The PDK used here is IHP SG13G2 with a modified .lib file: the timing, capacitance and power values were changed, while the .lef, .gds and wire RC files are unchanged. All results below are for the modified .lib, and differ from what the original PDK gives.

File: src/rtl/fir_sample_feeder_pkg.sv
// Shared definitions for the FIR sample feeder: FSM encoding, AXI response
// codes and the filter peripheral's register map.
package fir_sample_feeder_pkg;

   typedef enum logic [2:0] {
      ST_IDLE,
      ST_WRITE,
      ST_RESP,
      ST_AR,
      ST_R,
      ST_OUT
   } state_t;

   localparam logic [1:0] AXI_RESP_OKAY = 2'b00;

   // Filter register map (byte addresses on the 6-bit AXI4-Lite bus).
   localparam logic [5:0] FILTER_ADDR = 6'h00;
   localparam logic [5:0] SAMPLE_ADDR = 6'h04;
   localparam logic [5:0] MARKER_ADDR = 6'h0C;

endpackage

File: src/rtl/fir_sample_feeder_if.sv
// AXI4-Lite bus between the sample feeder (master) and the FIR filter
// peripheral (slave).
interface fir_sample_feeder_if #(
   parameter int AW = 6,
   parameter int DW = 32
);

   logic [AW-1:0] AWADDR;
   logic          AWVALID;
   logic          AWREADY;
   logic [DW-1:0] WDATA;
   logic [3:0]    WSTRB;
   logic          WVALID;
   logic          WREADY;
   logic [1:0]    BRESP;
   logic          BVALID;
   logic          BREADY;
   logic [AW-1:0] ARADDR;
   logic          ARVALID;
   logic          ARREADY;
   logic [DW-1:0] RDATA;
   logic [1:0]    RRESP;
   logic          RVALID;
   logic          RREADY;

   modport master (
      output AWADDR, AWVALID, WDATA, WSTRB, WVALID, BREADY, ARADDR, ARVALID, RREADY,
      input  AWREADY, WREADY, BRESP, BVALID, ARREADY, RDATA, RRESP, RVALID
   );

   modport slave (
      input  AWADDR, AWVALID, WDATA, WSTRB, WVALID, BREADY, ARADDR, ARVALID, RREADY,
      output AWREADY, WREADY, BRESP, BVALID, ARREADY, RDATA, RRESP, RVALID
   );

endinterface

File: src/rtl/fir_sample_feeder.sv
// Pushes each stream sample into the FIR filter's sample register over
// AXI4-Lite, polls the same register until result-valid, then streams the result out.
module fir_sample_feeder #(
   parameter int C_M_AXI_ADDR_WIDTH = 6,
   parameter int C_M_AXI_DATA_WIDTH = 32,
   parameter logic [C_M_AXI_ADDR_WIDTH-1:0] SAMPLE_ADDR =
      C_M_AXI_ADDR_WIDTH'(fir_sample_feeder_pkg::SAMPLE_ADDR),
   parameter int MAX_POLLS = 255
) (
   input  logic                 M_AXI_ACLK,
   input  logic                 M_AXI_ARESET,
   input  logic [15:0]          s_sample_tdata,
   input  logic                 s_sample_tvalid,
   output logic                 s_sample_tready,
   output logic [15:0]          m_result_tdata,
   output logic                 m_result_tvalid,
   input  logic                 m_result_tready,
   fir_sample_feeder_if.master  m_axi,
   output logic                 err_resp,
   output logic                 err_timeout,
   output logic [15:0]          sample_count
);

   import fir_sample_feeder_pkg::*;

   localparam logic [7:0] POLL_LAST = 8'(MAX_POLLS - 1);

   state_t                          state_q, state_d;
   logic                            awvalid_q, awvalid_d;
   logic                            wvalid_q, wvalid_d;
   logic                            bready_q, bready_d;
   logic                            arvalid_q, arvalid_d;
   logic                            rready_q, rready_d;
   logic                            tready_q, tready_d;
   logic                            tvalid_q, tvalid_d;
   logic [15:0]                     tdata_q, tdata_d;
   logic [C_M_AXI_DATA_WIDTH-1:0]   wdata_q, wdata_d;
   logic [7:0]                      poll_q, poll_d;
   logic                            err_resp_q, err_resp_d;
   logic                            err_timeout_q, err_timeout_d;
   logic [15:0]                     count_q, count_d;

   // Only the result-valid flag and the 16-bit result are meaningful in RDATA.
   logic unused_rdata;
   assign unused_rdata = ^m_axi.RDATA[C_M_AXI_DATA_WIDTH-2:16];

   always_comb begin
      state_d       = state_q;
      awvalid_d     = awvalid_q;
      wvalid_d      = wvalid_q;
      bready_d      = bready_q;
      arvalid_d     = arvalid_q;
      rready_d      = rready_q;
      tready_d      = tready_q;
      tvalid_d      = tvalid_q;
      tdata_d       = tdata_q;
      wdata_d       = wdata_q;
      poll_d        = poll_q;
      err_resp_d    = err_resp_q;
      err_timeout_d = err_timeout_q;
      count_d       = count_q;

      case (state_q)
         ST_IDLE: begin
            tready_d = 1'b1;
            if (s_sample_tvalid && tready_q) begin
               wdata_d   = {{(C_M_AXI_DATA_WIDTH-16){s_sample_tdata[15]}}, s_sample_tdata};
               awvalid_d = 1'b1;
               wvalid_d  = 1'b1;
               tready_d  = 1'b0;
               state_d   = ST_WRITE;
            end
         end
         ST_WRITE: begin
            // Address and data channels complete independently, in any order.
            if (m_axi.AWREADY) awvalid_d = 1'b0;
            if (m_axi.WREADY)  wvalid_d  = 1'b0;
            if (!awvalid_d && !wvalid_d) begin
               bready_d = 1'b1;
               state_d  = ST_RESP;
            end
         end
         ST_RESP: begin
            if (m_axi.BVALID) begin
               if (m_axi.BRESP != AXI_RESP_OKAY) err_resp_d = 1'b1;
               bready_d  = 1'b0;
               poll_d    = 8'd0;
               arvalid_d = 1'b1;
               state_d   = ST_AR;
            end
         end
         ST_AR: begin
            if (m_axi.ARREADY) begin
               arvalid_d = 1'b0;
               rready_d  = 1'b1;
               state_d   = ST_R;
            end
         end
         ST_R: begin
            if (m_axi.RVALID) begin
               rready_d = 1'b0;
               if (m_axi.RRESP != AXI_RESP_OKAY) begin
                  err_resp_d = 1'b1;
                  tready_d   = 1'b1;
                  state_d    = ST_IDLE;
               end else if (m_axi.RDATA[C_M_AXI_DATA_WIDTH-1]) begin
                  tdata_d  = m_axi.RDATA[15:0];
                  tvalid_d = 1'b1;
                  state_d  = ST_OUT;
               end else if (poll_q == POLL_LAST) begin
                  err_timeout_d = 1'b1;
                  tready_d      = 1'b1;
                  state_d       = ST_IDLE;
               end else begin
                  poll_d    = poll_q + 8'd1;
                  arvalid_d = 1'b1;
                  state_d   = ST_AR;
               end
            end
         end
         ST_OUT: begin
            if (m_result_tready) begin
               tvalid_d = 1'b0;
               count_d  = count_q + 16'd1;
               tready_d = 1'b1;
               state_d  = ST_IDLE;
            end
         end
         default: begin
            awvalid_d = 1'b0;
            wvalid_d  = 1'b0;
            bready_d  = 1'b0;
            arvalid_d = 1'b0;
            rready_d  = 1'b0;
            tvalid_d  = 1'b0;
            tready_d  = 1'b0;
            state_d   = ST_IDLE;
         end
      endcase
   end

   always_ff @(posedge M_AXI_ACLK or posedge M_AXI_ARESET) begin
      if (M_AXI_ARESET) begin
         state_q       <= ST_IDLE;
         awvalid_q     <= 1'b0;
         wvalid_q      <= 1'b0;
         bready_q      <= 1'b0;
         arvalid_q     <= 1'b0;
         rready_q      <= 1'b0;
         tready_q      <= 1'b0;
         tvalid_q      <= 1'b0;
         tdata_q       <= 16'd0;
         wdata_q       <= '0;
         poll_q        <= 8'd0;
         err_resp_q    <= 1'b0;
         err_timeout_q <= 1'b0;
         count_q       <= 16'd0;
      end else begin
         state_q       <= state_d;
         awvalid_q     <= awvalid_d;
         wvalid_q      <= wvalid_d;
         bready_q      <= bready_d;
         arvalid_q     <= arvalid_d;
         rready_q      <= rready_d;
         tready_q      <= tready_d;
         tvalid_q      <= tvalid_d;
         tdata_q       <= tdata_d;
         wdata_q       <= wdata_d;
         poll_q        <= poll_d;
         err_resp_q    <= err_resp_d;
         err_timeout_q <= err_timeout_d;
         count_q       <= count_d;
      end
   end

   assign m_axi.AWADDR  = SAMPLE_ADDR;
   assign m_axi.AWVALID = awvalid_q;
   assign m_axi.WDATA   = wdata_q;
   assign m_axi.WSTRB   = 4'hF;
   assign m_axi.WVALID  = wvalid_q;
   assign m_axi.BREADY  = bready_q;
   assign m_axi.ARADDR  = SAMPLE_ADDR;
   assign m_axi.ARVALID = arvalid_q;
   assign m_axi.RREADY  = rready_q;

   assign s_sample_tready = tready_q;
   assign m_result_tdata  = tdata_q;
   assign m_result_tvalid = tvalid_q;
   assign err_resp        = err_resp_q;
   assign err_timeout     = err_timeout_q;
   assign sample_count    = count_q;

endmodule

File: src/flat_wrapper.sv
// flat-port wrapper written by rule: the top's interface ports become plain ports
module fir_sample_feeder_flat import fir_sample_feeder_pkg::*;
#(
   parameter int C_M_AXI_ADDR_WIDTH = 6,
   parameter int C_M_AXI_DATA_WIDTH = 32,
   parameter logic [C_M_AXI_ADDR_WIDTH-1:0] SAMPLE_ADDR =
      C_M_AXI_ADDR_WIDTH'(fir_sample_feeder_pkg::SAMPLE_ADDR),
   parameter int MAX_POLLS = 255
)
  (M_AXI_ACLK, M_AXI_ARESET, s_sample_tdata, s_sample_tvalid, s_sample_tready, m_result_tdata, m_result_tvalid, m_result_tready, err_resp, err_timeout, sample_count, m_axi_AWADDR, m_axi_AWVALID, m_axi_WDATA, m_axi_WSTRB, m_axi_WVALID, m_axi_BREADY, m_axi_ARADDR, m_axi_ARVALID, m_axi_RREADY, m_axi_AWREADY, m_axi_WREADY, m_axi_BRESP, m_axi_BVALID, m_axi_ARREADY, m_axi_RDATA, m_axi_RRESP, m_axi_RVALID);
  fir_sample_feeder_if #(.AW(6), .DW(32)) m_axi_i ();
  input  logic M_AXI_ACLK;
  input  logic M_AXI_ARESET;
  input  logic [15:0] s_sample_tdata;
  input  logic s_sample_tvalid;
  output logic s_sample_tready;
  output logic [15:0] m_result_tdata;
  output logic m_result_tvalid;
  input  logic m_result_tready;
  output logic err_resp;
  output logic err_timeout;
  output logic [15:0] sample_count;
  output wire logic [$bits(m_axi_i.AWADDR)-1:0] m_axi_AWADDR;
  output wire logic [$bits(m_axi_i.AWVALID)-1:0] m_axi_AWVALID;
  output wire logic [$bits(m_axi_i.WDATA)-1:0] m_axi_WDATA;
  output wire logic [$bits(m_axi_i.WSTRB)-1:0] m_axi_WSTRB;
  output wire logic [$bits(m_axi_i.WVALID)-1:0] m_axi_WVALID;
  output wire logic [$bits(m_axi_i.BREADY)-1:0] m_axi_BREADY;
  output wire logic [$bits(m_axi_i.ARADDR)-1:0] m_axi_ARADDR;
  output wire logic [$bits(m_axi_i.ARVALID)-1:0] m_axi_ARVALID;
  output wire logic [$bits(m_axi_i.RREADY)-1:0] m_axi_RREADY;
  input wire logic [$bits(m_axi_i.AWREADY)-1:0] m_axi_AWREADY;
  input wire logic [$bits(m_axi_i.WREADY)-1:0] m_axi_WREADY;
  input wire logic [$bits(m_axi_i.BRESP)-1:0] m_axi_BRESP;
  input wire logic [$bits(m_axi_i.BVALID)-1:0] m_axi_BVALID;
  input wire logic [$bits(m_axi_i.ARREADY)-1:0] m_axi_ARREADY;
  input wire logic [$bits(m_axi_i.RDATA)-1:0] m_axi_RDATA;
  input wire logic [$bits(m_axi_i.RRESP)-1:0] m_axi_RRESP;
  input wire logic [$bits(m_axi_i.RVALID)-1:0] m_axi_RVALID;
  assign m_axi_AWADDR = m_axi_i.AWADDR;
  assign m_axi_AWVALID = m_axi_i.AWVALID;
  assign m_axi_WDATA = m_axi_i.WDATA;
  assign m_axi_WSTRB = m_axi_i.WSTRB;
  assign m_axi_WVALID = m_axi_i.WVALID;
  assign m_axi_BREADY = m_axi_i.BREADY;
  assign m_axi_ARADDR = m_axi_i.ARADDR;
  assign m_axi_ARVALID = m_axi_i.ARVALID;
  assign m_axi_RREADY = m_axi_i.RREADY;
  assign m_axi_i.AWREADY = m_axi_AWREADY;
  assign m_axi_i.WREADY = m_axi_WREADY;
  assign m_axi_i.BRESP = m_axi_BRESP;
  assign m_axi_i.BVALID = m_axi_BVALID;
  assign m_axi_i.ARREADY = m_axi_ARREADY;
  assign m_axi_i.RDATA = m_axi_RDATA;
  assign m_axi_i.RRESP = m_axi_RRESP;
  assign m_axi_i.RVALID = m_axi_RVALID;
  fir_sample_feeder #(.C_M_AXI_ADDR_WIDTH(C_M_AXI_ADDR_WIDTH), .C_M_AXI_DATA_WIDTH(C_M_AXI_DATA_WIDTH), .SAMPLE_ADDR(SAMPLE_ADDR), .MAX_POLLS(MAX_POLLS)) u_core (.M_AXI_ACLK(M_AXI_ACLK), .M_AXI_ARESET(M_AXI_ARESET), .s_sample_tdata(s_sample_tdata), .s_sample_tvalid(s_sample_tvalid), .s_sample_tready(s_sample_tready), .m_result_tdata(m_result_tdata), .m_result_tvalid(m_result_tvalid), .m_result_tready(m_result_tready), .m_axi(m_axi_i), .err_resp(err_resp), .err_timeout(err_timeout), .sample_count(sample_count));
endmodule
File: config.mk
export PLATFORM = ihp-sg13g2
export DESIGN_NAME = fir_sample_feeder_flat
export DESIGN_NICKNAME = d
export VERILOG_FILES = /design/src/rtl/fir_sample_feeder_pkg.sv /design/src/rtl/fir_sample_feeder_if.sv /design/src/rtl/fir_sample_feeder.sv /design/src/flat_wrapper.sv
export SDC_FILE = /design/constraint.sdc
export NUM_CORES = 1
export LEC_CHECK = 0
export ABC_AREA = 0
export BUFFER_PORTS_ARGS = -buffer_cell sg13g2_buf_2
export CORE_ASPECT_RATIO = 1.1
export CORE_UTILIZATION = 54
export CTS_BUF_LIST = sg13g2_buf_4
export CTS_CLUSTER_SIZE = 8
export DETAILED_ROUTE_END_ITERATION = 10
export GPL_ROUTABILITY_DRIVEN = 0
export LIB_FILES = /design/modified/sg13g2_stdcell_typ_1p20V_25C.lib
export PLACE_DENSITY = 0.89
export RECOVER_POWER = 25
export SKIP_LAST_GASP = 1
export SYNTH_ARGS = -nofsm -noshare
export SYNTH_HDL_FRONTEND = slang
export SYNTH_SLANG_ARGS = --single-unit
File: constraint.sdc
create_clock -name M_AXI_ACLK -period 6.8 [get_ports M_AXI_ACLK]
set_input_delay 0.68 -clock M_AXI_ACLK [delete_from_list [all_inputs] [get_ports M_AXI_ACLK]]
set_output_delay 0.68 -clock M_AXI_ACLK [all_outputs]
set_load 0.03 [all_outputs]
File: ihp-sg13g2_excerpts/config.mk
# Excerpt of ihp-sg13g2/config.mk
# A value set with ?= is a default, which the design's own settings replace.
export DONT_USE_CELLS += \
sg13g2_lgcp_1 \
sg13g2_sighold \
sg13g2_slgcp_1 \
sg13g2_dfrbp_2
export MIN_ROUTING_LAYER    ?= Metal2
export MAX_ROUTING_LAYER    ?= Metal5
File: ihp-sg13g2_excerpts/tech.lef
# Excerpt of ihp-sg13g2/lef/sg13g2_tech.lef
LAYER Metal1
  TYPE ROUTING ;
  DIRECTION HORIZONTAL ;
  PITCH 0.42 ;
  WIDTH 0.16 ;
END Metal1
LAYER Metal2
  TYPE ROUTING ;
  DIRECTION VERTICAL ;
  PITCH 0.48 ;
  WIDTH 0.20 ;
END Metal2
LAYER Metal3
  TYPE ROUTING ;
  DIRECTION HORIZONTAL ;
  PITCH 0.42 ;
  WIDTH 0.20 ;
END Metal3
LAYER Metal4
  TYPE ROUTING ;
  DIRECTION VERTICAL ;
  PITCH 0.48 ;
  WIDTH 0.20 ;
END Metal4
LAYER Metal5
  TYPE ROUTING ;
  DIRECTION HORIZONTAL ;
  PITCH 0.42 ;
  WIDTH 0.20 ;
END Metal5
# Excerpt of ihp-sg13g2/lef/sg13g2_stdcell.lef
SITE CoreSite
  CLASS CORE ;
  SIZE 0.48 BY 3.78 ;
END CoreSite
File: ihp-sg13g2_excerpts/setRC.tcl
# Excerpt of ihp-sg13g2/setRC.tcl
# kohm/um and pF/um, for estimates until the routed wires are extracted.
set_layer_rc -layer Metal2 -resistance 2.53519E-03 -capacitance 1.69121E-04
set_layer_rc -layer Metal3 -resistance 1.54329E-03 -capacitance 1.82832E-04
set_layer_rc -layer Metal4 -resistance 6.31424E-04 -capacitance 1.66454E-04
set_layer_rc -layer Metal5 -resistance 6.84051E-04 -capacitance 8.57431E-05
set_wire_rc -signal -resistance 2.07259E-03 -capacitance 1.73072E-04
set_wire_rc -clock -resistance 2.48603E-03 -capacitance 1.44812E-04
File: ihp-sg13g2_excerpts/modified/cells.lib
/* modified .lib (not the original values) */
/* Excerpt of the modified library that the flow read. Cells: for some kinds of gate, the type with
   the most total area after synthesis of run 1. It also covers part of the worst setup path after
   layout of run 1. Some of that path's arcs have their delay table, with only the index points near
   the path's slews and loads. Further tables are examples, with their first few index points only.
   Everything else is left out. */
/* /design/modified/sg13g2_stdcell_typ_1p20V_25C.lib (modified) */
library (sg13g2_stdcell_typ_1p20V_25C) {
  delay_model : table_lookup;
  capacitive_load_unit (1,pf);
  leakage_power_unit : "1pW";
  time_unit : "1ns";
  voltage_unit : "1V";
  nom_voltage : 1.2;
  power_lut_template (POWER_7x7ds1) {
    variable_1 : input_transition_time;
    variable_2 : total_output_net_capacitance;
  }
  lu_table_template (TIMING_DELAY_7x7ds1) {
    variable_1 : input_net_transition;
    variable_2 : total_output_net_capacitance;
  }
  power_lut_template (passive_POWER_7x1ds1) {
    variable_1 : input_transition_time;
  }
  cell (sg13g2_a21oi_1) {
    area : 9.072;
    cell_leakage_power : 122.49;
    pin (Y) {
      direction : "output";
      function : "!((A1*A2)+B1)";
      max_capacitance : 0.3;
      timing () {
        related_pin : "A1";
        timing_sense : negative_unate;
        timing_type : combinational;
        cell_rise (TIMING_DELAY_7x7ds1) {
          index_1 ("0.0186, 0.0966, 0.174");
          index_2 ("0.001, 0.0234, 0.039");
          values ( \
            "0.0501939, 0.191212, 0.287548", \
            "0.0777331, 0.225943, 0.322732", \
            "0.0928082, 0.255144, 0.353164" \
          );
        }
      }
    }
    pin (A1) {
      direction : "input";
      capacitance : 0.0036167;
    }
    pin (A2) {
      direction : "input";
      capacitance : 0.00365939;
    }
    pin (B1) {
      direction : "input";
      capacitance : 0.00345395;
    }
  }
  cell (sg13g2_and4_1) {
    area : 14.5152;
    cell_leakage_power : 206.596;
    pin (X) {
      direction : "output";
      function : "(A*B*C*D)";
      max_capacitance : 0.3;
      timing () {
        related_pin : "A";
        timing_sense : positive_unate;
        timing_type : combinational;
        cell_rise (TIMING_DELAY_7x7ds1) {
          index_1 ("0.0186, 0.0966, 0.174");
          index_2 ("0.001, 0.0234, 0.039");
          values ( \
            "0.14678, 0.253678, 0.312461", \
            "0.185579, 0.293363, 0.352041", \
            "0.217268, 0.326235, 0.385304" \
          );
        }
      }
    }
    pin (A) {
      direction : "input";
      capacitance : 0.00279633;
    }
    pin (B) {
      direction : "input";
      capacitance : 0.00294503;
    }
    pin (C) {
      direction : "input";
      capacitance : 0.0029396;
    }
    pin (D) {
      direction : "input";
      capacitance : 0.002949;
    }
  }
  cell (sg13g2_buf_1) {
    area : 7.2576;
    cell_leakage_power : 148.928;
    pin (X) {
      direction : "output";
      function : "A";
      max_capacitance : 0.3;
      timing () {
        related_pin : "A";
        timing_sense : positive_unate;
        timing_type : combinational;
        cell_rise (TIMING_DELAY_7x7ds1) {
          index_1 ("0.0966, 0.174, 0.3294");
          index_2 ("0.039, 0.0648");
          values ( \
            "0.212163, 0.291159", \
            "0.235777, 0.314907", \
            "0.270805, 0.349577" \
          );
        }
      }
      internal_power () {
        related_pin : "A";
        rise_power (POWER_7x7ds1) {
          index_1 ("0.0186, 0.0966, 0.174");
          index_2 ("0.001, 0.0234, 0.039");
          values ( \
            "0.00668587, 0.00716557, 0.00715325", \
            "0.00636837, 0.00676156, 0.00685141", \
            "0.00641282, 0.00670126, 0.00671134" \
          );
        }
      }
    }
    pin (A) {
      direction : "input";
      capacitance : 0.00224076;
    }
  }
  cell (sg13g2_dfrbpq_1) {
    area : 48.9888;
    cell_leakage_power : 408.413;
    pin (Q) {
      direction : "output";
      function : "IQ";
      max_capacitance : 0.3;
      timing () {
        related_pin : "CLK";
        timing_sense : non_unate;
        timing_type : rising_edge;
        cell_rise (TIMING_DELAY_7x7ds1) {
          index_1 ("0.0186, 0.0966");
          index_2 ("0.0234, 0.039");
          values ( \
            "0.429819, 0.513852", \
            "0.503822, 0.58808" \
          );
        }
      }
    }
    pin (CLK) {
      direction : "input";
      capacitance : 0.00360058;
      internal_power () {
        rise_power (passive_POWER_7x1ds1) {
          index_1 ("0.0186, 0.0966");
          values ( \
            "0.0106049, 0.0102341" \
          );
        }
      }
    }
    pin (D) {
      direction : "input";
      capacitance : 0.00184551;
    }
    pin (RESET_B) {
      direction : "input";
      capacitance : 0.00661266;
    }
    ff (IQ,IQN) {
      clear : "RESET_B'";
      clocked_on : "CLK";
      next_state : "D";
    }
  }
  cell (sg13g2_inv_1) {
    area : 5.4432;
    cell_leakage_power : 57.9629;
    pin (Y) {
      direction : "output";
      function : "!(A)";
      max_capacitance : 0.3;
      timing () {
        related_pin : "A";
        timing_sense : negative_unate;
        timing_type : combinational;
        cell_rise (TIMING_DELAY_7x7ds1) {
          index_1 ("0.0186, 0.0966");
          index_2 ("0.001, 0.0234, 0.039");
          values ( \
            "0.0222099, 0.0916887, 0.138388", \
            "0.0430201, 0.137569, 0.186129" \
          );
        }
      }
    }
    pin (A) {
      direction : "input";
      capacitance : 0.00384238;
    }
  }
  cell (sg13g2_mux2_1) {
    area : 18.144;
    cell_leakage_power : 194.608;
    pin (X) {
      direction : "output";
      function : "(!S*A0)+(S*A1)";
      max_capacitance : 0.3;
      timing () {
        related_pin : "A0";
        timing_sense : positive_unate;
        timing_type : combinational;
        cell_rise (TIMING_DELAY_7x7ds1) {
          index_1 ("0.0186, 0.0966");
          index_2 ("0.001, 0.0234, 0.039");
          values ( \
            "0.116644, 0.220909, 0.286447", \
            "0.169077, 0.273834, 0.339514" \
          );
        }
      }
      internal_power () {
        related_pin : "S";
        rise_power (POWER_7x7ds1) {
          index_1 ("0.0186, 0.0966, 0.174");
          index_2 ("0.001, 0.0234, 0.039");
          values ( \
            "0.0157936, 0.0164558, 0.0165037", \
            "0.0156346, 0.0162633, 0.0163649", \
            "0.0155804, 0.0160858, 0.016193" \
          );
        }
      }
    }
    pin (A0) {
      direction : "input";
      capacitance : 0.00389277;
    }
    pin (A1) {
      direction : "input";
      capacitance : 0.00403845;
    }
    pin (S) {
      direction : "input";
      capacitance : 0.00707043;
    }
  }
  cell (sg13g2_nand2_1) {
    area : 7.2576;
    cell_leakage_power : 108.869;
    pin (Y) {
      direction : "output";
      function : "!(A*B)";
      max_capacitance : 0.3;
    }
    pin (A) {
      direction : "input";
      capacitance : 0.00282821;
    }
    pin (B) {
      direction : "input";
      capacitance : 0.00291856;
    }
  }
  cell (sg13g2_nand2b_2) {
    area : 14.5152;
    pin (Y) {
      direction : "output";
      function : "!(!A_N*B)";
      max_capacitance : 0.6;
      timing () {
        related_pin : "B";
        timing_sense : negative_unate;
        timing_type : combinational;
        cell_fall (TIMING_DELAY_7x7ds1) {
          index_1 ("0.0966, 0.174, 0.3294");
          index_2 ("0.001, 0.0468");
          values ( \
            "0.0747645, 0.262379", \
            "0.0927748, 0.317633", \
            "0.117217, 0.404561" \
          );
        }
      }
    }
    pin (A_N) {
      direction : "input";
      capacitance : 0.00215569;
    }
    pin (B) {
      direction : "input";
      capacitance : 0.00550335;
    }
  }
  cell (sg13g2_nor2_1) {
    area : 7.2576;
    cell_leakage_power : 77.1189;
    pin (Y) {
      direction : "output";
      function : "!(A+B)";
      max_capacitance : 0.3;
    }
    pin (A) {
      direction : "input";
      capacitance : 0.00377044;
    }
    pin (B) {
      direction : "input";
      capacitance : 0.00361963;
    }
  }
  cell (sg13g2_nor3_2) {
    area : 16.3296;
    pin (Y) {
      direction : "output";
      function : "!(A+B+C)";
      max_capacitance : 0.6;
      timing () {
        related_pin : "B";
        timing_sense : negative_unate;
        timing_type : combinational;
        cell_rise (TIMING_DELAY_7x7ds1) {
          index_1 ("0.0186, 0.0966, 0.174, 0.3294");
          index_2 ("0.001, 0.0468, 0.078");
          values ( \
            "0.101575, 0.42295, 0.638433", \
            "0.140112, 0.468626, 0.68496", \
            "0.162974, 0.50974, 0.726486", \
            "0.191253, 0.588241, 0.810291" \
          );
        }
      }
    }
    pin (A) {
      direction : "input";
      capacitance : 0.00714202;
    }
    pin (B) {
      direction : "input";
      capacitance : 0.00713223;
    }
    pin (C) {
      direction : "input";
      capacitance : 0.00690909;
    }
  }
  cell (sg13g2_o21ai_1) {
    area : 9.072;
    cell_leakage_power : 126.64;
    pin (Y) {
      direction : "output";
      function : "!((A1+A2)*B1)";
      max_capacitance : 0.3;
      timing () {
        related_pin : "A1";
        timing_sense : negative_unate;
        timing_type : combinational;
        cell_rise (TIMING_DELAY_7x7ds1) {
          index_1 ("0.0186, 0.0966");
          index_2 ("0.001, 0.0234, 0.039");
          values ( \
            "0.0715204, 0.239281, 0.354153", \
            "0.102023, 0.273954, 0.389129" \
          );
        }
      }
    }
    pin (A1) {
      direction : "input";
      capacitance : 0.00472017;
    }
    pin (A2) {
      direction : "input";
      capacitance : 0.00467684;
    }
    pin (B1) {
      direction : "input";
      capacitance : 0.00449348;
    }
  }
  cell (sg13g2_or2_1) {
    area : 9.072;
    cell_leakage_power : 181.534;
    pin (X) {
      direction : "output";
      function : "(A+B)";
      max_capacitance : 0.3;
    }
    pin (A) {
      direction : "input";
      capacitance : 0.00249344;
    }
    pin (B) {
      direction : "input";
      capacitance : 0.00232009;
    }
  }
  cell (sg13g2_or4_1) {
    area : 14.5152;
    pin (X) {
      direction : "output";
      function : "(A+B+C+D)";
      max_capacitance : 0.3;
      timing () {
        related_pin : "B";
        timing_sense : positive_unate;
        timing_type : combinational;
        cell_fall (TIMING_DELAY_7x7ds1) {
          index_1 ("0.174, 0.3294");
          index_2 ("0.0234, 0.039");
          values ( \
            "0.350046, 0.396281", \
            "0.387426, 0.43438" \
          );
        }
      }
    }
    pin (A) {
      direction : "input";
      capacitance : 0.00261373;
    }
    pin (B) {
      direction : "input";
      capacitance : 0.00252212;
    }
    pin (C) {
      direction : "input";
      capacitance : 0.00248903;
    }
    pin (D) {
      direction : "input";
      capacitance : 0.00240611;
    }
  }
  cell (sg13g2_tiehi) {
    area : 7.2576;
    cell_leakage_power : 78.3892;
    pin (L_HI) {
      direction : "output";
      function : "1";
    }
  }
  cell (sg13g2_xnor2_1) {
    area : 14.5152;
    cell_leakage_power : 299.941;
    pin (Y) {
      direction : "output";
      function : "!(A^B)";
      max_capacitance : 0.3;
      timing () {
        related_pin : "B";
        timing_sense : non_unate;
        timing_type : combinational;
        cell_rise (TIMING_DELAY_7x7ds1) {
          index_1 ("0.174, 0.3294");
          index_2 ("0.001, 0.0234, 0.039");
          values ( \
            "0.136985, 0.368231, 0.502415", \
            "0.172296, 0.456432, 0.603003" \
          );
        }
      }
    }
    pin (A) {
      direction : "input";
      capacitance : 0.00792672;
    }
    pin (B) {
      direction : "input";
      capacitance : 0.00717452;
    }
  }
}
(results with the modified .lib)
# Word level (Yosys, flattened, before mapping)
# Index checks and enable logic that the tools add are counted.
[word_totals]
register_bits = 68
input_bits = 61
wordCells = 124
[classes]
n_addsub = 2
n_eq_ne = 20
n_mux = 53
bitwise_logic = 8
reduce_logical = 27
[ops]
columns = ["cell", "n"]
rows = [
  ["$mux 8", 5],
  ["$mux 1", 29],
  ["$mux 3", 8],
  ["$reduce_and 5->1", 4],
  ["$pmux 3 s6", 1],
  ["$add 16x1->16 const B", 1],
  ["$ne 2x2->1 const B", 8],
  ["$pmux 8 s2", 1],
  ["$reduce_or 4->1", 4],
  ["$pmux 1 s3", 5],
  ["$reduce_and 6->1", 2],
  ["$add 8x1->8 const B", 1],
  ["$eq 8x8->1 const B", 1],
  ["$ne 2x1->1 const B", 4],
  ["$not 1->1", 8],
  ["$pmux 1 s4", 2],
  ["$reduce_and 7->1", 1],
  ["$eq 3x2->1 const B", 2],
  ["$eq 3x3->1 const B", 2],
  ["$reduce_and 2->1", 3],
  ["$reduce_and 3->1", 2],
  ["$reduce_bool 2->1", 3],
  ["$reduce_or 3->1", 2],
  ["$reduce_and 4->1", 1],
  ["8 further kinds", 10],
]

# Longest topological paths before layout
# Gate-level depths: netlist of run 1.
[depth]
depth_word = 6
ltp_mapped = 7

# Worst setup path after synthesis of run 1
# Ideal clock, no wire load.
[synth_path]
path_type = "reg2reg"
start = "reg u_core.count_q[0], in the netlist u_core.sample_count[0]"
end = "reg u_core.count_q[15], in the netlist u_core.sample_count[15]"
setup_time_ps = 280
t_arrival_ps = 1919
path_slack_ps = 4601
path_stages_with_launch = 7
path_buffers = 1
synth_period_minus_slack_ps = 2199
path_cell_list = "dfrbpq_1 -> nand4_1 -> or4_1 -> buf_4 -> nor3_2 -> nand4_1 -> xnor2_1"
[synth_between]
elab_chain_len = 1
[synth_lines]
columns = ["element", "line", "text"]
rows = [
  ["start: declaration", "fir_sample_feeder.sv:41", "logic [15:0] count_q, count_d;"],
  ["start signal: assignment", "fir_sample_feeder.sv:172", "count_q <= count_d;"],
  ["$add 16x1->16", "fir_sample_feeder.sv:124", "count_d = count_q + 16'd1;"],
]
# No other way between the ends.
# A chain may end at the register's enable or synchronous reset.

# Worst setup path after layout of run 1
[layout_path]
start = "reg u_core.state_q[2]"
end = "reg u_core.count_q[15], in the netlist u_core.sample_count[15]"
[layout_between]
elab_chain_len = 2
[layout_lines]
columns = ["element", "line", "text"]
rows = [
  ["start: declaration", "fir_sample_feeder.sv:28", "state_t state_q, state_d;"],
  ["start signal: assignment", "fir_sample_feeder.sv:159", "state_q <= state_d;"],
  ["$eq 3x3->1", "fir_sample_feeder.sv:63", "case (state_q)"],
  ["$reduce_and 2->1 (no source line)", "--", ""],
]
# No other way between the ends.

# Use of the excerpt's cells after synthesis of run 1
[synth_cell_usage]
columns = ["cell_type", "n", "total_area_um2"]
rows = [
  ["dfrbpq_1", 68, 3331.2],
  ["mux2_1", 33, 598.8],
  ["buf_1", 40, 290.3],
  ["o21ai_1", 24, 217.7],
  ["xnor2_1", 12, 174.2],
  ["nand2_1", 19, 137.9],
  ["a21oi_1", 15, 136.1],
  ["nor2_1", 16, 116.1],
  ["inv_1", 19, 103.4],
  ["and4_1", 4, 58.1],
  ["or2_1", 2, 18.1],
  ["nor3_2", 1, 16.3],
  ["nand2b_2", 1, 14.5],
  ["or4_1", 1, 14.5],
  ["tiehi", 1, 7.3],
  ["types not in the excerpt (16)", 59, 662.0],
  ["total", 315, 5896.6],
]

# Cell delays on the worst setup path of the routed design of run 1
# With extracted wires. A load is pins plus wire; the timer also models wire resistance, so a delay can differ from the table's value at that load.
[layout_launch]
path_type = "reg2reg"
launch_clock_arrival_ns = 0.3163
[layout_arcs]
columns = ["cell_type", "arc", "edge_in_out", "input_wire_delay_ns", "in_slew_ns", "fanout", "load_cap_pF", "cell_delay_ns", "t_out_ns"]
rows = [
  ["dfrbpq_1", "CLK -> Q", "rise -> rise", 0.0000, 0.0489, 6, 0.0316, 0.5028, 0.8191],
  ["buf_1", "A -> X", "rise -> rise", 0.0004, 0.2592, 8, 0.0450, 0.2730, 1.0924],
  ["nand2b_2", "B -> Y", "rise -> fall", 0.0006, 0.2078, 5, 0.0246, 0.2209, 1.3140],
  ["or4_1", "B -> X", "fall -> fall", 0.0004, 0.1766, 6, 0.0381, 0.3940, 1.7083],
  ["nor3_2", "B -> Y", "fall -> rise", 0.0006, 0.1654, 4, 0.0210, 0.3110, 2.0200],
  ["nand4_1", "D -> Y", "rise -> fall", 0.0002, 0.2681, 1, 0.0083, 0.3175, 2.3376],
  ["xnor2_1", "B -> Y", "fall -> rise", 0.0001, 0.2253, 1, 0.0039, 0.1807, 2.5184],
]
[layout_capture]
t_arrival_ns = 2.5185
required_time_ns = 6.8315
path_slack_ns = 4.3131

(results with the modified .lib)
==> results of run 1 <==
## registers in the layout, indices dropped and copies added (netlist names), 3 cells and up
signal / count
u_core.m_axi.WDATA: 16
u_core.m_result_tdata: 16
u_core.poll_q: 8
u_core.state_q: 3
u_core.sample_count: 16
## kinds of logic (layout without fill, tap and decap cells)
kind of cell / Yosys count / after routing
buffers and inverters: 65 / 190
flip-flops: 68 / 68
multiplexers: 33 / 33
AND/OR/NAND/NOR: 80 / 80
XOR/XNOR: 16 / 16
other: 2 / 16
AO/OA/AOI/OAI: 51 / 51
## cells in the mapped netlist (3+ instances only)
cell type	instances
and3_1	3
xnor2_1	12
dfrbpq_1	68
nor2b_1	6
and2_1	3
inv_1	19
nand2b_1	3
nand2_1	19
o21ai_1	24
nor2_1	16
a21oi_1	15
nand3_1	9
and4_1	4
a221oi_1	5
nor3_1	4
xor2_1	4
buf_1	40
nand4_1	6
mux2_1	33
a22oi_1	6
## metrics by stage
step | cell area, um2 | utilization | setup slack (ns) | cells | hold slack, ns
floorplan | 6000 | - | 3.80 | 329 | 0.511
global placement | 6860 | 0.652 | 4.11 | 425 | 0.492
detailed placement | 6860 | 0.652 | 4.07 | 425 | 0.503
CTS | 7280 | 0.692 | 4.30 | 454 | 0.538
global route | 7280 | 0.692 | 4.05 | 454 | 0.558
finish | 7280 | 0.692 | 4.31 | 454 | 0.540
## routing by layer
| metal | part of all wire | global-route usage |
|---|---|---|
| Metal5 | 0 | 0 |
| Metal4 | 0.021 | 0 |
| Metal3 | 0.47 | 0.132 |
| Metal2 | 0.50 | 0.203 |
## worst max path at each step
stage	from	end	slack, ns	depth (start not counted)
2_1_floorplan	M_AXI_ARESET	u_core.err_resp$_DFFE_PP0P_	3.80	1
3_3_place_gp	m_axi_RRESP[0]	u_core.m_result_tdata[14]$_DFFE_PP0P_	4.11	8
3_5_place_dp	m_axi_RRESP[0]	u_core.m_result_tdata[10]$_DFFE_PP0P_	4.07	8
4_1_cts	u_core.state_q[2]$_DFFE_PP0P_	u_core.sample_count[15]$_DFFE_PP0P_	4.30	6
5_1_grt	u_core.state_q[2]$_DFFE_PP0P_	u_core.sample_count[15]$_DFFE_PP0P_	4.05	6
6_report	u_core.state_q[2]$_DFFE_PP0P_	u_core.sample_count[15]$_DFFE_PP0P_	4.31	6
## final cells by class
type,instances,area [um2],share of cell area
flip-flops and latches,68,3330,0.458
multi-input cells,180,2060,0.284
repair buffers,142,1240,0.171
inverters,19,103,0.0142
tie cells,16,116,0.0160
clock buffers,29,421,0.0579
## layout by cell type, fill, tap and decap left out, types with 9 or more instances in the layout
cell type / synthesis / layout
o21ai_1: 24 / 24
inv_1: 19 / 19
nor2_1: 16 / 16
buf_4: 2 / 29
tielo: 1 / 10
nand2_1: 19 / 19
nand3_1: 9 / 9
buf_2: 2 / 116
xnor2_1: 12 / 12
a21oi_1: 15 / 15
buf_1: 40 / 26
mux2_1: 33 / 33
dfrbpq_1: 68 / 68
## worst reg2reg max path, delay by kind of cell, from the launching register on
kind / cells / stage delay, ns
buffers and inverters: 1 / 0.27
xor gates and xnor gates: 1 / 0.18
and+or+nand+nor: 4 / 1.24
DFF: 1 / 0.50
## report_power, final
group | internal, uW | switching [uW]
combinational | 228 | 300
sequential | 661 | 50.3
clock | 180 | 108
total | 1070 | 458
==> impl_metrics.env, run 1 <==
export IMPL_clk_latency_ns=0.32
export IMPL_yosys_top_cells_area="dfrbpq_1, mux2_1, buf_1"
export IMPL_fin_skew_ns=0.00407
export IMPL_rr_startpoint="u_core.state_q[2]$_DFFE_PP0P_"
export IMPL_period_needed_ns=2.49
export IMPL_cts_tree="built"
export IMPL_min_delay_start="u_core.m_result_tvalid$_DFFE_PP0P_"
export IMPL_setup_tns_ns=0
export IMPL_routedWlPerCell_um=25.6
export IMPL_synthFlopType="dfrbpq_1"
export IMPL_final_nets=505
export IMPL_finalSetupViolCount=0
export IMPL_root_buffer="buf_4"
export IMPL_antenna_found_initial=0
export IMPL_htreeDepth=4
export IMPL_drtIter0Drc=222
export IMPL_reg2reg_depth=6
export IMPL_cp_slowest_cell="dfrbpq_1"
export IMPL_overflow=0
export IMPL_die_h_um=145
export IMPL_synthXorXnorAreaFrac=0.0394
export IMPL_worstPathMaxFanout=8
export IMPL_grt_pass1_wl_mm=17.7
export IMPL_r2r_slack_ns=4.31
export IMPL_grt_max_degree=17
export IMPL_vias=2528
export IMPL_slowest_delay_ns=0.50
export IMPL_endpoint_kind="register"
export IMPL_syn2layout_area_growth_pct=23.4
export IMPL_initial_utilization=0.561
export IMPL_hold_class="reg -> reg"
export IMPL_diodes=0
export IMPL_min_delay_path_depth=2
export IMPL_synth_distinct_cells=31
export IMPL_drive_above_1_share=0.324
export IMPL_p_leak_uw=0.313
export IMPL_cp_cell_sequence="buf_1 -> nand2b_2 -> or4_1 -> nor3_2 -> nand4_1 -> xnor2_1"
export IMPL_yosys_area_top_type="dfrbpq_1"
export IMPL_drv_cap=0
export IMPL_rsz0062_at_grt="no"
export IMPL_rows=28
export IMPL_seq_area_frac_synth=0.565
export IMPL_yosys_area_share_simple=0.123
export IMPL_irDropWorstVdd_mv=1.77
export IMPL_yosys_warnings=1
export IMPL_hold_buffers=0
export IMPL_syn_cell_area_um2=5900
export IMPL_cts_resized=0
export IMPL_synthCells=315
export IMPL_ant_nets=0
export IMPL_io_buffers=118
export IMPL_yosysTopAreaCellShare=0.565
export IMPL_synthMuxAreaShare=0.102
export IMPL_crit_type="reg -> reg"
export IMPL_clock_sinks=68
export IMPL_critPathLaunchType="register"
export IMPL_cts_setup_buffers=0
export IMPL_wl_metal2_mm=5.87
export IMPL_via_per_inst=5.57
export IMPL_violations="fanout limit"
export IMPL_avgSynthCellArea_um2=18.7
export IMPL_grt_pass1_vias=2658
export IMPL_cts_buffers=17
export IMPL_synth_comb_area_leader="simple AND/OR/NAND/NOR gates"
export IMPL_cp_arrival_ns=2.52
export IMPL_crit_required_ns=6.83
export IMPL_wl_metal4_um=244
export IMPL_outcome="finished, violations left"
export IMPL_worst_slew_pin_slew_ns=0.539
export IMPL_clockBufferDepth=2
export IMPL_route_metal3_wl_mm=5.52
export IMPL_hpwl_mm=9.51
export IMPL_die_w_um=135
export IMPL_rr_endpoint="u_core.sample_count[15]$_DFFE_PP0P_"
export IMPL_drc=0
export IMPL_dr_pass1_iters=4
export IMPL_drt_wl_total_mm=11.6
export IMPL_finalCritPeriodShare=0.366
export IMPL_max_freq_mhz=402
export IMPL_path_delay_family="simple AND/OR/NAND/NOR gates"
export IMPL_ys_ff_latch=68
export IMPL_crit_buf_inv=1
export IMPL_max_slew_margin_rel=0.785
export IMPL_placeableCoreArea_um2=10500
export IMPL_slew_violations=0
export IMPL_finalPower_uw=1530
export IMPL_min_to="u_core.m_result_tvalid$_DFFE_PP0P_"
export IMPL_grt_usage=0.0820
export IMPL_top_level_ports=150
export IMPL_power_density_nw_per_um2=210
export IMPL_die_area_um2=19500
export IMPL_fillers=481
export IMPL_synth_compound_area_frac=0.0855
export IMPL_clkTransAtPathRegs_ns=0.05
export IMPL_tap_cells=0
export IMPL_hold_violations=0
export IMPL_drv_fanout=1
No activity file was read; power rests on OpenSTA's default activity.
==> inputs of run 2 (changes only) <==
CORE_UTILIZATION = 50   (was 54)
PLACE_DENSITY = 0.83   (was 0.89)
clock period = 2.3 ns   (was 6.8 ns; I/O delays follow)
(results with the modified .lib)
==> run 2 against run 1 <==
  * Global-route usage decreased by 0.097 points
  * Cell area increased by 1.1%
  * The run still ends with fanout limit unresolved
  * Worst hold slack got worse by 0.34 ns
  * Total power increased to 3.0 times the previous value
  * Routed wire length increased by 3.3%
  * Final cell count increased by 2.2%
  * Core utilization decreased by 4.1 points
  * Combinational power increased to 3.0 times the previous value
  * Setup slack got worse by 4.1 ns
  * Critical path type unchanged
  * Via count increased by 2.5%
  * Fmax increased by 19%
  * Non-clock buffer count increased by 10
==> impl_metrics.env, run 2 (synthesized netlist as in run 1, its figures left out) <==
export IMPL_endpoint_kind="register"
export IMPL_hold_class="in -> reg"
export IMPL_tap_cells=0
export IMPL_die_h_um=149
export IMPL_fin_skew_ns=0.00578
export IMPL_p_leak_uw=0.367
export IMPL_grt_pass1_vias=2752
export IMPL_violations="fanout limit"
export IMPL_worst_slew_pin_slew_ns=0.463
export IMPL_switching_share=0.301
export IMPL_antenna_found_initial=0
export IMPL_period_needed_ns=2.09
export IMPL_max_freq_mhz=478
export IMPL_drv_cap=0
export IMPL_placeableCoreArea_um2=11300
export IMPL_routedWlPerCell_um=25.9
export IMPL_grt_max_degree=17
export IMPL_path_delay_family="simple AND/OR/NAND/NOR gates"
export IMPL_max_slew_margin_rel=0.815
export IMPL_clockBufferDepth=2
export IMPL_via_per_inst=5.58
export IMPL_drv_fanout=1
export IMPL_top_level_ports=150
export IMPL_cts_tree="built"
export IMPL_crit_required_ns=2.37
export IMPL_combPwrFrac=0.353
export IMPL_syn2layout_area_growth_pct=24.8
export IMPL_overflow=0
export IMPL_grt_usage=0.0810
export IMPL_dr_pass1_iters=4
export IMPL_finalCritPeriodShare=0.909
export IMPL_hold_violations=0
export IMPL_power_frac_seq=0.459
export IMPL_r2r_slack_ns=0.21
export IMPL_setup_tns_ns=0
export IMPL_io_buffers=118
export IMPL_drc=0
export IMPL_crit_type="reg -> reg"
export IMPL_hpwl_mm=9.82
export IMPL_p_sw_uw=1370
export IMPL_cp_slowest_cell="dfrbpq_1"
export IMPL_final_nets=515
export IMPL_worst_path_most_repeated_cell="nand4_1"
export IMPL_clock_power_share=0.188
export IMPL_drive_above_1_share=0.323
export IMPL_outcome="finished, violations left"
export IMPL_rows=29
export IMPL_power_density_nw_per_um2=619
export IMPL_rsz0062_at_grt="no"
export IMPL_irDropWorstVdd_mv=5.35
export IMPL_drtIter0Drc=177
export IMPL_cp_arrival_ns=2.16
export IMPL_initial_utilization=0.521
export IMPL_worstPathMaxFanout=5
export IMPL_cts_setup_buffers=0
export IMPL_grt_pass1_wl_mm=18.4
export IMPL_clock_sinks=68
export IMPL_vias=2591
export IMPL_htreeDepth=4
export IMPL_cts_buffers=17
export IMPL_hold_buffers=0
export IMPL_clk_latency_ns=0.32
export IMPL_cp_cell_sequence="nand4_1 -> or4_1 -> nor3_2 -> nand4_1 -> xnor2_1"
export IMPL_slowest_delay_ns=0.47
export IMPL_slew_violations=0
export IMPL_p_int_uw=3180
export IMPL_layout_commonest_cell="buf_2"
export IMPL_drt_wl_total_mm=12.0
export IMPL_ant_nets=0
export IMPL_die_area_um2=20600
export IMPL_critPathLaunchType="register"
export IMPL_final_util=0.651
export IMPL_diodes=0
export IMPL_die_w_um=139
export IMPL_crit_buf_inv=0
export IMPL_final_cell_mix="buf_2, dfrbpq_1, mux2_1, buf_1, buf_4"
export IMPL_finalSetupViolCount=0
export IMPL_clkTransAtPathRegs_ns=0.05
export IMPL_root_buffer="buf_4"
export IMPL_cts_resized=0
## run 2: cell types whose count changed in the layout (fill, tap and decap cells not counted), sizes merged
cell and change:
buf +10
## run 2: through the flow
stage	setup slack, ns	area (um2)	hold WS, ns	std cells	power (uW)
2_1_floorplan	0.101	6000	0.434	329	3260
3_3_place_gp	0.279	6940	0.489	435	3680
3_5_place_dp	0.236	6940	0.493	435	3720
4_1_cts	0.210	7360	0.179	464	4570
5_1_grt	0.00208	7360	0.148	464	4740
6_report	0.209	7360	0.198	464	4550
## run 2: metal layers
layer	GRT usage	wire length (um)	up-vias
Metal1	-	-	1369
Metal2	0.206	6190	1164
Metal3	0.126	5470	58
Metal4	0.00277	360	0
Metal5	0	0	-
## run 2: path summary, 6_finish.rpt
path,from,end,cells after the start
setup / recovery,u_core.sample_count[1]$_DFFE_PP0P_,u_core.sample_count[15]$_DFFE_PP0P_,5
hold / removal,m_axi_RDATA[10],u_core.m_result_tdata[10]$_DFFE_PP0P_,2
setup reg to reg,u_core.sample_count[1]$_DFFE_PP0P_,u_core.sample_count[15]$_DFFE_PP0P_,5
hold reg to reg,u_core.m_result_tvalid$_DFFE_PP0P_,u_core.m_result_tvalid$_DFFE_PP0P_,2
max in group asynchronous,M_AXI_ARESET,u_core.m_axi.WDATA[7]$_DFFE_PP0P_,4
min in group asynchronous,M_AXI_ARESET,u_core.m_result_tvalid$_DFFE_PP0P_,2
## run 2: worst register-to-register path, stage delays in order (launching register included)
cell      delay (ns)
dfrbpq_1        0.47
nand4_1         0.28
or4_1           0.29
nor3_2          0.28
nand4_1         0.31
xnor2_1         0.21
## run 2: cell type report
class                      count  area, um2
tie                           16        116
multi-input combinational    180       2060
timing repair buffer         152       1320
clock buffer                  29        421
inverter                      19        103
fill                         559       3950
sequential                    68       3330
## run 2: power by group through the flow
stage | clock (uW) | sequential [uW] | combinational, uW
after floorplan | 0 | 2370 | 886
after global placement | 0 | 2090 | 1580
after detailed placement | 0 | 2110 | 1610
after CTS | 870 | 2090 | 1610
after global routing | 921 | 2110 | 1700
final | 858 | 2090 | 1610
==> inputs of run 3 (changes only) <==
BUFFER_PORTS_ARGS = not set   (was -buffer_cell sg13g2_buf_2)
CELL_PAD_IN_SITES_DETAIL_PLACEMENT = 0   (was not set)
CELL_PAD_IN_SITES_GLOBAL_PLACEMENT = 1   (was not set)
CORE_UTILIZATION = 49   (was 50)
DONT_BUFFER_PORTS = 1   (was not set)
PLACE_DENSITY = not set   (was 0.83)
PLACE_DENSITY_LB_ADDON = 0.1   (was not set)
(results with the modified .lib)
==> run 3 against run 2 <==
  * The run still ends with fanout limit unresolved
  * Worst hold slack worse by 0.078 ns
  * Total power down 9.8%
  * Fmax up 2.9%
  * Sequential power up 13%
  * First-iteration DRC count down 50%
  * Routed wire length down 9.2%
  * Core utilization down 11 points
  * Largest cell class unchanged
  * Largest power group unchanged
  * Highest routed layer unchanged
==> impl_metrics.env, run 3 (synthesized netlist as in run 1, its figures left out) <==
export IMPL_syn2layout_area_growth_pct=7.72
export IMPL_power_frac_seq=0.574
export IMPL_setup_tns_ns=0
export IMPL_antenna_found_initial=0
export IMPL_die_w_um=140
export IMPL_die_area_um2=20900
export IMPL_crit_type="reg -> reg"
export IMPL_wl_metal2_mm=6.17
export IMPL_worstPathMaxFanout=5
export IMPL_hold_buffers=0
export IMPL_top_level_ports=150
export IMPL_clkTransAtPathRegs_ns=0.05
export IMPL_endpoint_kind="register"
export IMPL_clock_sinks=68
export IMPL_cp_slowest_cell="dfrbpq_1"
export IMPL_p_int_uw=2810
export IMPL_grt_usage=0.0718
export IMPL_fin_skew_ns=0.00935
export IMPL_wl_metal4_um=18
export IMPL_vias=2161
export IMPL_ant_nets=0
export IMPL_route_metal3_wl_mm=4.72
export IMPL_placeableCoreArea_um2=11800
export IMPL_clock_power_share=0.180
export IMPL_regArea_um2=3330
export IMPL_p_leak_uw=0.473
export IMPL_critPathLaunchType="register"
export IMPL_multi_input_area_um2=2060
export IMPL_cts_resized=0
export IMPL_cts_setup_buffers=0
export IMPL_drv_cap=0
export IMPL_max_freq_mhz=492
export IMPL_initial_utilization=0.499
export IMPL_period_needed_ns=2.03
export IMPL_cp_cell_sequence="nand2b_2 -> or4_1 -> buf_1 -> nor2_1 -> nand3_1 -> xnor2_1"
export IMPL_tap_cells=0
export IMPL_max_slew_margin_rel=0.782
export IMPL_cts_tree="built"
export IMPL_irDropWorstVdd_mv=4.64
export IMPL_clockBufferDepth=2
export IMPL_switching_share=0.315
export IMPL_crit_required_ns=2.37
export IMPL_dr_pass1_iters=4
export IMPL_combPwrFrac=0.247
export IMPL_cts_buffers=17
export IMPL_root_buffer="buf_4"
export IMPL_startpoint="u_core.state_q[1]$_DFFE_PP0P_"
export IMPL_final_cell_mix="dfrbpq_1, buf_1, mux2_1"
export IMPL_outcome="finished, violations left"
export IMPL_grt_pass1_wl_mm=16.4
export IMPL_final_util=0.538
export IMPL_worst_slew_pin_slew_ns=0.546
export IMPL_routedWlPerCell_um=30.0
export IMPL_rsz0062_at_grt="no"
export IMPL_drc=0
export IMPL_grt_max_degree=17
export IMPL_final_setup_worst_slack_ns=0.268
export IMPL_placed_cell_area_um2=6000
export IMPL_die_h_um=150
export IMPL_fillers=664
export IMPL_drive_above_1_share=0.0797
export IMPL_io_buffers=0
export IMPL_drt_wl_total_mm=10.9
export IMPL_clk_latency_ns=0.32
export IMPL_grt_pass1_vias=2315
export IMPL_hold_class="in -> reg"
export IMPL_slowest_delay_ns=0.41
export IMPL_place_ws_ns=0.256
export IMPL_power_density_nw_per_um2=646
export IMPL_overflow=0
export IMPL_cp_arrival_ns=2.10
export IMPL_fin_cells=364
export IMPL_violations="fanout limit"
export IMPL_via_per_inst=5.94
export IMPL_finalSetupViolCount=0
export IMPL_layout_commonest_cell="dfrbpq_1"
export IMPL_p_sw_uw=1290
export IMPL_htreeDepth=4
export IMPL_post_route_cell_area_um2=6350
export IMPL_slew_violations=0
export IMPL_finalCritPeriodShare=0.884
export IMPL_hold_violations=0
export IMPL_min_delay_start="s_sample_tdata[15]"
export IMPL_drtIter0Drc=88
export IMPL_final_nets=412
export IMPL_drv_fanout=1
export IMPL_rows=30
export IMPL_rr_startpoint="u_core.state_q[1]$_DFFE_PP0P_"
export IMPL_diodes=0
export IMPL_hpwl_mm=8.75
export IMPL_dp_cells=332
run 3: cell count changes in the layout (fill, tap and decap cells not counted), sizes merged:
cell / change
buf: -112
inv: +12
run 3: path summary, 6_finish.rpt:
kind	end	slack [ns]	depth (start not counted)
max	u_core.sample_count[10]$_DFFE_PP0P_	0.27	6
min	u_core.m_axi.WDATA[15]$_DFFE_PP0P_	0.12	1
max reg2reg	u_core.sample_count[10]$_DFFE_PP0P_	0.27	6
min reg2reg	u_core.poll_q[7]$_DFFE_PP0P_	0.57	2
max in group asynchronous	u_core.m_axi.WDATA[8]$_DFFE_PP0P_	1.27	3
min in group asynchronous	u_core.m_result_tdata[8]$_DFFE_PP0P_	0.37	1
run 3: final cells by class:
cell class / count / area share
sequential: 68 / 0.525
multi-input combinational: 180 / 0.325
timing repair buffer: 49 / 0.0600
clock buffer: 20 / 0.0457
tie: 16 / 0.0183
inverter: 19 / 0.0163
clock inverter: 12 / 0.0103
run 3: power by group through the flow:
stage          combinational, uW  sequential, uW  clock [uW]
2_1_floorplan                886            2370           0
3_3_place_gp                1010            2390           0
3_5_place_dp                1010            2390           0
4_1_cts                     1020            2370         756
5_1_grt                     1100            2380         810
6_report                    1010            2360         737
run 3: critical path: cells and delay by family (launching register included):
kind / cells / cell delay [ns]
buf+inv: 1 / 0.16
simple gates: 4 / 1.02
xor+xnor: 1 / 0.20
flops: 1 / 0.41
run 3: per-stage QoR:
stage                     hold slack (ns)  power (uW)
after detailed placement            0.457        3400
after global placement              0.458        3390
final                               0.120        4110
after CTS                          0.0981        4140
after floorplan                     0.434        3260
after global routing               0.0629        4290
run 3: metal layers:
metal   global-route usage  part of all wire  vias up
Metal5                   0                 0        -
Metal4                   0            0.0017        0
Metal3               0.108              0.43        5
Metal2               0.190              0.57      985
Metal1                   -                 -     1171
